--- src/rtl/rr_arb_pkg.sv ---
// Shared constants and state type for the 8-way round-robin arbiter.
package rr_arb_pkg;
   localparam int NUM_REQ = 8;
   localparam int IDX_W   = 3;

   typedef enum logic {
      ST_IDLE  = 1'b0,
      ST_GRANT = 1'b1
   } state_t;
endpackage

--- src/rtl/onehot_dec_3x8.sv ---
// Combinational 3-to-8 one-hot decoder; zero latency, no flow control.
module onehot_dec_3x8
   import rr_arb_pkg::*;
(
   input  logic [IDX_W-1:0]   i_idx,
   output logic [NUM_REQ-1:0] o_onehot
);
   always_comb begin
      o_onehot        = '0;
      o_onehot[i_idx] = 1'b1;
   end
endmodule

--- src/rtl/rr_arbiter_8.sv ---
// 8-way round-robin arbiter, grant one cycle after a request is seen in IDLE, held until released.
// Optional per-ownership hold limit (MAX_HOLD cycles) compiled in with RR_ARB_TIMEOUT_EN.
module rr_arbiter_8
   import rr_arb_pkg::*;
#(
   parameter int MAX_HOLD = 16
)
(
   input  logic               clk,
   input  logic               rst,
   input  logic [NUM_REQ-1:0] req,
   output logic [NUM_REQ-1:0] gnt,
   output logic [IDX_W-1:0]   gnt_idx,
   output logic               gnt_valid
);
   if (MAX_HOLD < 1 || MAX_HOLD > 255) begin : g_max_hold_range
      $error("rr_arbiter_8: MAX_HOLD must be within 1..255");
   end

   // First requester at or after the pointer, wrapping modulo 8.
   function automatic logic [IDX_W-1:0] f_rr_scan(input logic [NUM_REQ-1:0] i_vec,
                                                  input logic [IDX_W-1:0]   i_ptr);
      logic [IDX_W-1:0] v_idx;
      logic             v_found;
      v_found   = 1'b0;
      f_rr_scan = i_ptr;
      for (int k = 0; k < NUM_REQ; k++) begin
         v_idx = i_ptr + IDX_W'(k);
         if (!v_found && i_vec[v_idx]) begin
            f_rr_scan = v_idx;
            v_found   = 1'b1;
         end
      end
   endfunction

   state_t             r_state;
   state_t             w_state_nxt;
   logic [IDX_W-1:0]   r_ptr;
   logic [IDX_W-1:0]   w_ptr_nxt;
   logic [IDX_W-1:0]   r_gnt_idx;
   logic [IDX_W-1:0]   w_idx_nxt;
   logic [NUM_REQ-1:0] r_gnt;
   logic [NUM_REQ-1:0] w_dec;
   logic [NUM_REQ-1:0] w_gnt_nxt;
   logic               w_timeout;

`ifdef RR_ARB_TIMEOUT_EN
   logic [7:0] r_hold;

   // Counter is zero on the first GRANT cycle, so the grant lasts exactly MAX_HOLD cycles.
   always_ff @(posedge clk) begin
      if (rst) begin
         r_hold <= 8'd0;
      end else if (r_state == ST_GRANT) begin
         r_hold <= r_hold + 8'd1;
      end else begin
         r_hold <= 8'd0;
      end
   end

   assign w_timeout = (r_hold == 8'(MAX_HOLD - 1));
`else
   assign w_timeout = 1'b0;
`endif

   always_comb begin
      w_state_nxt = r_state;
      w_ptr_nxt   = r_ptr;
      w_idx_nxt   = r_gnt_idx;
      case (r_state)
         ST_IDLE: begin
            if (|req) begin
               w_state_nxt = ST_GRANT;
               w_idx_nxt   = f_rr_scan(req, r_ptr);
            end
         end
         ST_GRANT: begin
            if (!req[r_gnt_idx] || w_timeout) begin
               w_state_nxt = ST_IDLE;
               w_ptr_nxt   = r_gnt_idx + 3'd1;
            end
         end
         default: w_state_nxt = ST_IDLE;
      endcase
   end

   onehot_dec_3x8 u_dec (
      .i_idx    (w_idx_nxt),
      .o_onehot (w_dec)
   );

   assign w_gnt_nxt = (w_state_nxt == ST_GRANT) ? w_dec : '0;

   always_ff @(posedge clk) begin
      if (rst) begin
         r_state   <= ST_IDLE;
         r_ptr     <= '0;
         r_gnt_idx <= '0;
         r_gnt     <= '0;
      end else begin
         r_state   <= w_state_nxt;
         r_ptr     <= w_ptr_nxt;
         r_gnt_idx <= w_idx_nxt;
         r_gnt     <= w_gnt_nxt;
      end
   end

   assign gnt       = r_gnt;
   assign gnt_idx   = r_gnt_idx;
   assign gnt_valid = (r_state == ST_GRANT);
endmodule

--- config.mk ---
export PLATFORM = asap7
export DESIGN_NAME = rr_arbiter_8
export DESIGN_NICKNAME = d
export VERILOG_FILES = /design/src/rtl/rr_arb_pkg.sv /design/src/rtl/onehot_dec_3x8.sv /design/src/rtl/rr_arbiter_8.sv
export SDC_FILE = /design/constraint.sdc
export NUM_CORES = 1
export LEC_CHECK = 0
export BUFFER_PORTS_ARGS = -buffer_cell BUFx4_ASAP7_75t_R
export CAP_MARGIN = 15
export CORE_MARGIN = 0.5
export CORE_UTILIZATION = 37
export CORNER = BC
export CTS_BUF_LIST = BUFx4_ASAP7_75t_R BUFx8_ASAP7_75t_R BUFx16f_ASAP7_75t_R
export CTS_CLUSTER_SIZE = 10
export DETAILED_ROUTE_END_ITERATION = 10
export GPL_ROUTABILITY_DRIVEN = 0
export HOLD_SLACK_MARGIN = 12.0
export PLACE_DENSITY = 0.6
export RECOVER_POWER = 25
export SYNTH_ARGS = -nofsm -noshare
export SYNTH_HDL_FRONTEND = slang
export SYNTH_SLANG_ARGS = --single-unit
--- constraint.sdc ---
# times in ps, capacitances in fF
create_clock -name clk -period 440 [get_ports clk]
set_input_delay 88 -clock clk [delete_from_list [all_inputs] [get_ports clk]]
set_output_delay 88 -clock clk [all_outputs]
set_load 5 [all_outputs]
==> summary.txt, run 1 <==
Worst setup path
  – Crit Path Class: reg -> reg
  – Startpoint Class: register
  – Crit-path max FO: 16
  – R2R Setup Slk: ~100 ps
  – Crit-path most repeated cell: AND4x2
  – Critical Path RT: ~470 ps
  – Worst Setup SP: r_ptr[0]
  – Largest incremental delay on the critical path: 72 ps
  – Worst setup EP type: register
  – RR Startpoint: r_ptr[0]
  – Slowest cell on the critical path: DFFHQNx1
  – WP data arrival: 365 ps
  – CP Cell Sequence: INVx2 -> OA211x2 -> OR4x2 -> AND4x2 -> AND5x2 -> OA21x2 -> AO221x1 -> XNOR2x1 -> AOI21x1 -> AND4x2

Pwr
  – Clk pwr share: 0.054
  – Int Pwr: 335.4 µW
  – Pwr dens: between 20000 and 25000 mW/mm²
  – Leakage: 0.01635 µW
  – Power share of the combinational group: 0.764
  – Max VDD drop: between 3 and 4 mV
  – Switching Share: 0.4621
  – P_sw: just under 300 µW
  – Sequential share of power: 0.182

GRT
  – First-pass GRT wire length: around 670 µm
  – Largest net degree at the start of global routing: 31
  – Total track usage: 0.06745
  – Vias in the first global route: 1550
  – Gr ovfl total: 0

Floorplanning
  – Num rows: 28
  – Initial Utilization: 0.3823
  – Width of the die: a little under 9 µm
  – Die area: approximately 76 µm²
  – Height of the die: between 8 and 9 µm
  – Io pins: 22
  – CORE AREA: between 50 and 60 µm²

Timing
  – Fin. max-slew vios: 0
  – RSZ-0062 raised after global routing: no
  – Slew HR: 0.7388
  – Post-layout min period: around 340 ps
  – Fin crit share: 0.7618
  – Worst clock skew: between 1 and 1.5 ps
  – Max Freq: about 3000 MHz
  – Worst Max-Slew Pin Slew: ~84 ps
  – Final Hold Vio Count: 0
  – TNS Setup: 0 ps
  – Setup violators final: 0

Placed design
  – Post-Place Cell Area: about 25 µm²
  – IO Port Bufs: 21
  – Hpwl dp: 334.7 µm

Yosys
  – Synth cell count leaders: 25 x INVx1, 22 x OA211x2, 20 x NAND2x1
  – Syn Inst Count: ~200
  – Seq/Total Area, Yosys: 0.1974
  – Post-synth cell types: 37
  – Most common cell in the synthesized netlist: INVx1
  – Synth top area cells: DFFHQNx1 20%, OA211x2 12%, NAND2x1 7.9%, OR3x1 5.5%, AND2x2 5.1%
  – Flops & latches, synth: 15
  – Post-Syn Area: about 22 µm²
  – Ys flop type: DFFHQNx1
  – Avg Cell Area, Syn: around 0.11 µm²
  – Yosys warning count: 1
  – Post-synthesis net count: slightly above 200
  – Area leader, netlist: DFFHQNx1
  – Ys async rst share: 0
  – Share of the synthesized area in the top cell type: 0.1974

Clock network
  – Max Root-Sink Buffers: 2
  – CTS sink cnt: 15
  – Hold-fix buffers at CTS: 0
  – H-tree depth: 1
  – PostCTS Resize Cnt: 0
  – Total CTS buffers: 3
  – CTS Root Cell: BUFx4
  – CTS tree: done
  – Clk pin slew, worst setup/hold paths: roughly 14 ps
  – Clock Latency Late Sink: ~37 ps
  – Setup Buffers After CTS: 0

Layout
  – Final instance area: between 20 and 30 µm²
  – Final Core Density: 0.4366
  – Synth-to-layout area growth: 14.21%
  – Fin nets: about 220
  – Share of cells above drive strength 1: 0.4319
  – Ant diodes: 0

Routing
  – Routed Antenna Nets: 0
  – Via density: between 6 and 7
  – Post-Route WL: roughly 410 µm
  – Routed WL per cell: between 1.5 and 2 µm
  – Drt first pass iters: 2
  – Vias: approximately 1800
  – Number of remaining DRC errors: 0
  – DRT iter0 DRCs: 34

Min path
  – Min-Delay Startpoint: gnt_valid
  – Hold Crit Class: reg -> reg

Outcome
  – Outcome: finished clean

Flow run
  – Maxcap violations: 0
==> kinds of logic (layout without fill, tap and decap cells) <==
| family | Yosys count | count (layout) | share of synthesized area |
|---|---|---|---|
| AOI/OAI and AO/OA | 52 | 52 | 0.2737 |
| xor gates and xnor gates | 9 | 9 | 0.06711 |
| buffers and inverters | 35 | 53 | 0.1033 |
| DFF | 15 | 15 | 0.1974 |
| and+or+nand+nor | 84 | 84 | 0.3586 |
==> critical path, delay by kind of cell (launching register included) <==
kind | cells | cell delay [ps]
compound gates | 4 | 100
xor+xnor | 1 | 19
buf+inv | 1 | 28
flops | 1 | 72
simple gates | 4 | 106
==> routing by layer <==
metal / global-route usage / up-vias / wire length, µm
M7: 0 / - / 0
M6: 0 / 0 / 0
M5: 0.01235 / 0 / 6
M4: 0.01614 / 9 / 19
M3: 0.1439 / 73 / 217
M2: 0.1522 / 952 / 169
M1: - / 719 / -
==> area by class of cell <==
class | count | area, µm²
clock inverters | 1 | 0.05832
clock buffers | 3 | 0.3062
multi-input cells | 145 | 15.50
flip-flops and latches | 15 | 4.374
well taps | 56 | 1.633
repair buffers | 22 | 2.231
fillers | 345 | 32.66
inverters | 27 | 1.210
==> sequential cells by signal (all words and copies together), names as in the netlist <==
register	cells
r_ptr	3
gnt	8
gnt_idx	3
gnt_valid	1
==> worst paths after layout <==
check | end | cells after the start
max reg2reg | gnt[2] | 10
min reg2reg | gnt_valid | 3
min | gnt_valid | 3
max | gnt[2] | 10
==> stage by stage <==
step	setup WS, ps	cells	total power, µW	hold WS, ps
3_3_place_gp	95.22	265	593.2	67.44
5_1_grt	93.01	269	646.0	72.64
4_1_cts	105.1	269	624.6	67.93
6_report	104.8	269	623.6	67.68
3_5_place_dp	95.68	265	591.8	68.16
2_1_floorplan	128.3	195	549.1	70.43
==> layout by cell type (no fill, tap or decap), types with 2 or more instances in the layout <==
master and n:
INVx1 25, BUFx4 24, OA211x2 22, NAND2x1 20
DFFHQNx1 15, OR3x1 14, AND2x2 13, NOR2x1 8
OA21x2 7, AO21x1 6, AND3x1 6, OAI21x1 6
XNOR2x2 5, AND4x1 5, OR2x2 4, AND3x2 4
INVx2 3, AND4x2 3, XNOR2x1 3, OR4x1 2
AO22x1 2, AO221x1 2, AOI21x1 2
==> power groups by stage <==
stage | clock network (µW) | logic (µW) | registers [µW]
after floorplan | 0 | 448 | 101
after global placement | 0 | 478 | 115
after detailed placement | 0 | 477 | 115
after CTS | 33.9 | 477 | 113
after global routing | 35.6 | 495 | 115
final | 33.7 | 477 | 113
Note: power is estimated with default switching activity, not from simulation.
==> inputs of run 2 (changes only) <==
clock period = 325 ps   (was 440 ps; I/O delays follow)
==> summary.txt, run 2 (synthesized netlist as in run 1, its figures left out) <==
Timing
  – TNS Setup: 0 ps (unchanged)
  – Worst clock skew: 1.716 ps (+0.3175 ps)
  – Fin. max-slew vios: 0 (unchanged)
  – RSZ-0062 raised after global routing: no
  – Final Hold Vio Count: 0 (unchanged)
  – Post-layout min period: 314.0 ps (-21.15 ps)
  – Setup violators final: 0 (unchanged)
  – Slew HR: 0.7526 (+0.01383)
  – Worst Max-Slew Pin Slew: 79.15 ps (-4.426 ps)
  – Max Freq: 3185 MHz (+6.7%)
  – Fin crit share: 0.9662 (+0.2045)

Clock network
  – Hold-fix buffers at CTS: 0 (unchanged)
  – CTS tree: done
  – CTS Root Cell: BUFx4
  – CTS sink cnt: 15 (unchanged)
  – H-tree depth: 1 (unchanged)
  – Setup Buffers After CTS: 0 (unchanged)
  – Total CTS buffers: 3 (unchanged)
  – Clk pin slew, worst setup/hold paths: 15 ps (about the same)
  – Max Root-Sink Buffers: 2 (unchanged)
  – PostCTS Resize Cnt: 0 (unchanged)
  – Clock Latency Late Sink: 38 ps (about the same)

Min path
  – Hold Crit Class: in -> reg
  – Hold Crit Depth: 3 (unchanged)

Worst setup path
  – CP top delay family: simple AND/OR/NAND/NOR gates
  – Slowest cell on the critical path: DFFHQNx1
  – Critical Path RT: 356 ps (-114 ps)
  – CP bufs+invs: 1 (unchanged)
  – Worst setup EP type: register
  – Crit. path cell count: 10 (unchanged)
  – Startpoint Class: register
  – Crit-path most repeated cell: AND4x2
  – WP data arrival: 345 ps (-20 ps)
  – CP Cell Sequence: INVx2 -> OA211x2 -> OR4x2 -> AND4x2 -> AND5x2 -> OA21x2 -> AO221x1 -> XNOR2x1 -> AOI21x1 -> AND4x2
  – Crit Path Class: reg -> reg
  – Crit-path max FO: 12 (-4)
  – FF-to-FF path depth: 10 (unchanged)
  – Largest incremental delay on the critical path: 59 ps (-13 ps)

Flow run
  – Maxcap violations: 0 (unchanged)

Pwr
  – Switching Share: 0.4602 (-0.001967)
  – Int Pwr: 467.3 µW (+39%)
  – Power share of the combinational group: 0.774 (+0.010)
  – Leakage: 0.01702 µW (+4.1%)
  – Sequential share of power: 0.172 (-0.010)
  – Pwr Total: 865.7 µW (+39%)
  – P_sw: 398.4 µW (+38%)
  – Max VDD drop: 4.243 mV (+33%)
  – Clk pwr share: 0.055 (about the same)
  – Pwr dens: 33550 mW/mm² (+36%)

Floorplanning
  – Width of the die: 8.739 µm (unchanged)
  – Die area: 76.37 µm² (unchanged)
  – Num rows: 28 (unchanged)
  – CORE AREA: 57.97 µm² (unchanged)
  – Io pins: 22 (unchanged)
  – Height of the die: 8.739 µm (unchanged)
  – Initial Utilization: 0.3823 (unchanged)

Routing
  – Routed Antenna Nets: 0 (unchanged)
  – M3 wirelength from detailed routing: 220 µm (+1.4%)
  – DRT iter0 DRCs: 26 (-24%)
  – Vias: 1745 (-0.46%)
  – Number of remaining DRC errors: 0 (unchanged)
  – M4 WL: 21 µm (+11%)
  – Via density: 6.369 (-2.3%)
  – Drt first pass iters: 3 (+1)
  – WL M2: 178 µm (+5.3%)
  – Routed WL per cell: 1.558 µm (+1.5%)
  – Post-Route WL: 427 µm (+3.4%)

Layout
  – Fin nets: 229 (+2.2%)
  – Max reg flops: 8 (unchanged)
  – Final Core Density: 0.4452 (+0.008551)
  – Commonest non-fill, non-tap cell in the layout: INVx1
  – Synth-to-layout area growth: 16.45%
  – FILL cells: 319 (-7.5%)
  – Share of cells above drive strength 1: 0.4450 (+0.01303)
  – Most frequent cells in the layout: 25 x INVx1, 24 x BUFx4, 22 x OA211x2, 20 x NAND2x1, 15 x DFFHQNx1
  – Ant diodes: 0 (unchanged)

GRT
  – Total track usage: 0.06976 (+0.002310)
  – Gr ovfl total: 0 (unchanged)
  – First-pass GRT wire length: 685 µm (+2.2%)
  – Vias in the first global route: 1556 (+0.39%)
  – Largest net degree at the start of global routing: 25 (-19%)

Outcome
  – Outcome: finished clean

Placed design
  – Hpwl dp: 353.9 µm (+5.7%)
  – IO Port Bufs: 21 (unchanged)
run 2: cell types whose count changed in the layout (fill, tap and decap cells not counted), sizes merged:
cell	delta
BUF	+5
run 2: worst register-to-register path, stage by stage (launching register included):
cell and delay [ps]:
DFFHQNx1 59, INVx2 24, OA211x2 37, OR4x2 35, AND4x2 22, AND5x2 22
OA21x2 18, AO221x1 26, XNOR2x1 19, AOI21x1 18, AND4x2 28
run 2: final cells by class:
type	instances	area, µm²	area share
Clock buffer	3	0.3062	0.01186
Clock inverter	1	0.05832	0.002260
Inverter	27	1.210	0.04689
Multi-Input combinational cell	145	15.50	0.6006
Sequential cell	15	4.374	0.1695
Tap cell	56	1.633	0.06328
Timing Repair Buffer	27	2.726	0.1056
run 2: final timing paths:
check                             endpoint  slack, ps  startpoint
worst min-delay path            gnt_idx[2]         59         rst
worst max register to register      gnt[2]         11    r_ptr[0]
worst min register to register   gnt_valid         68   gnt_valid
worst max-delay path                gnt[2]         11    r_ptr[0]
run 2: metrics by stage:
stage / cell area (µm²) / instances / hold slack, ps / setup slack, ps
floorplan: 22.16 / 195 / 70.43 / 32.39
global placement: 25.44 / 270 / 66.88 / 4.181
detailed placement: 25.44 / 270 / 67.59 / 4.026
CTS: 25.81 / 274 / 58.90 / 10.69
global route: 25.81 / 274 / 59.92 / 1.107
finish: 25.81 / 274 / 59.09 / 10.98
run 2: per-layer routing:
metal / track usage / part of all wire
M7: 0 / 0
M6: 0 / 0
M5: 0.01235 / 0.014
M4: 0.01721 / 0.049
M3: 0.1477 / 0.52
M2: 0.1589 / 0.42
run 2: power groups by stage:
stage	clock network [µW]	logic, µW	registers (µW)
3_3_place_gp	0	670	151
5_1_grt	49.2	695	151
6_report	47.4	670	148
4_1_cts	47.7	671	149
2_1_floorplan	0	606	137
3_5_place_dp	0	670	151
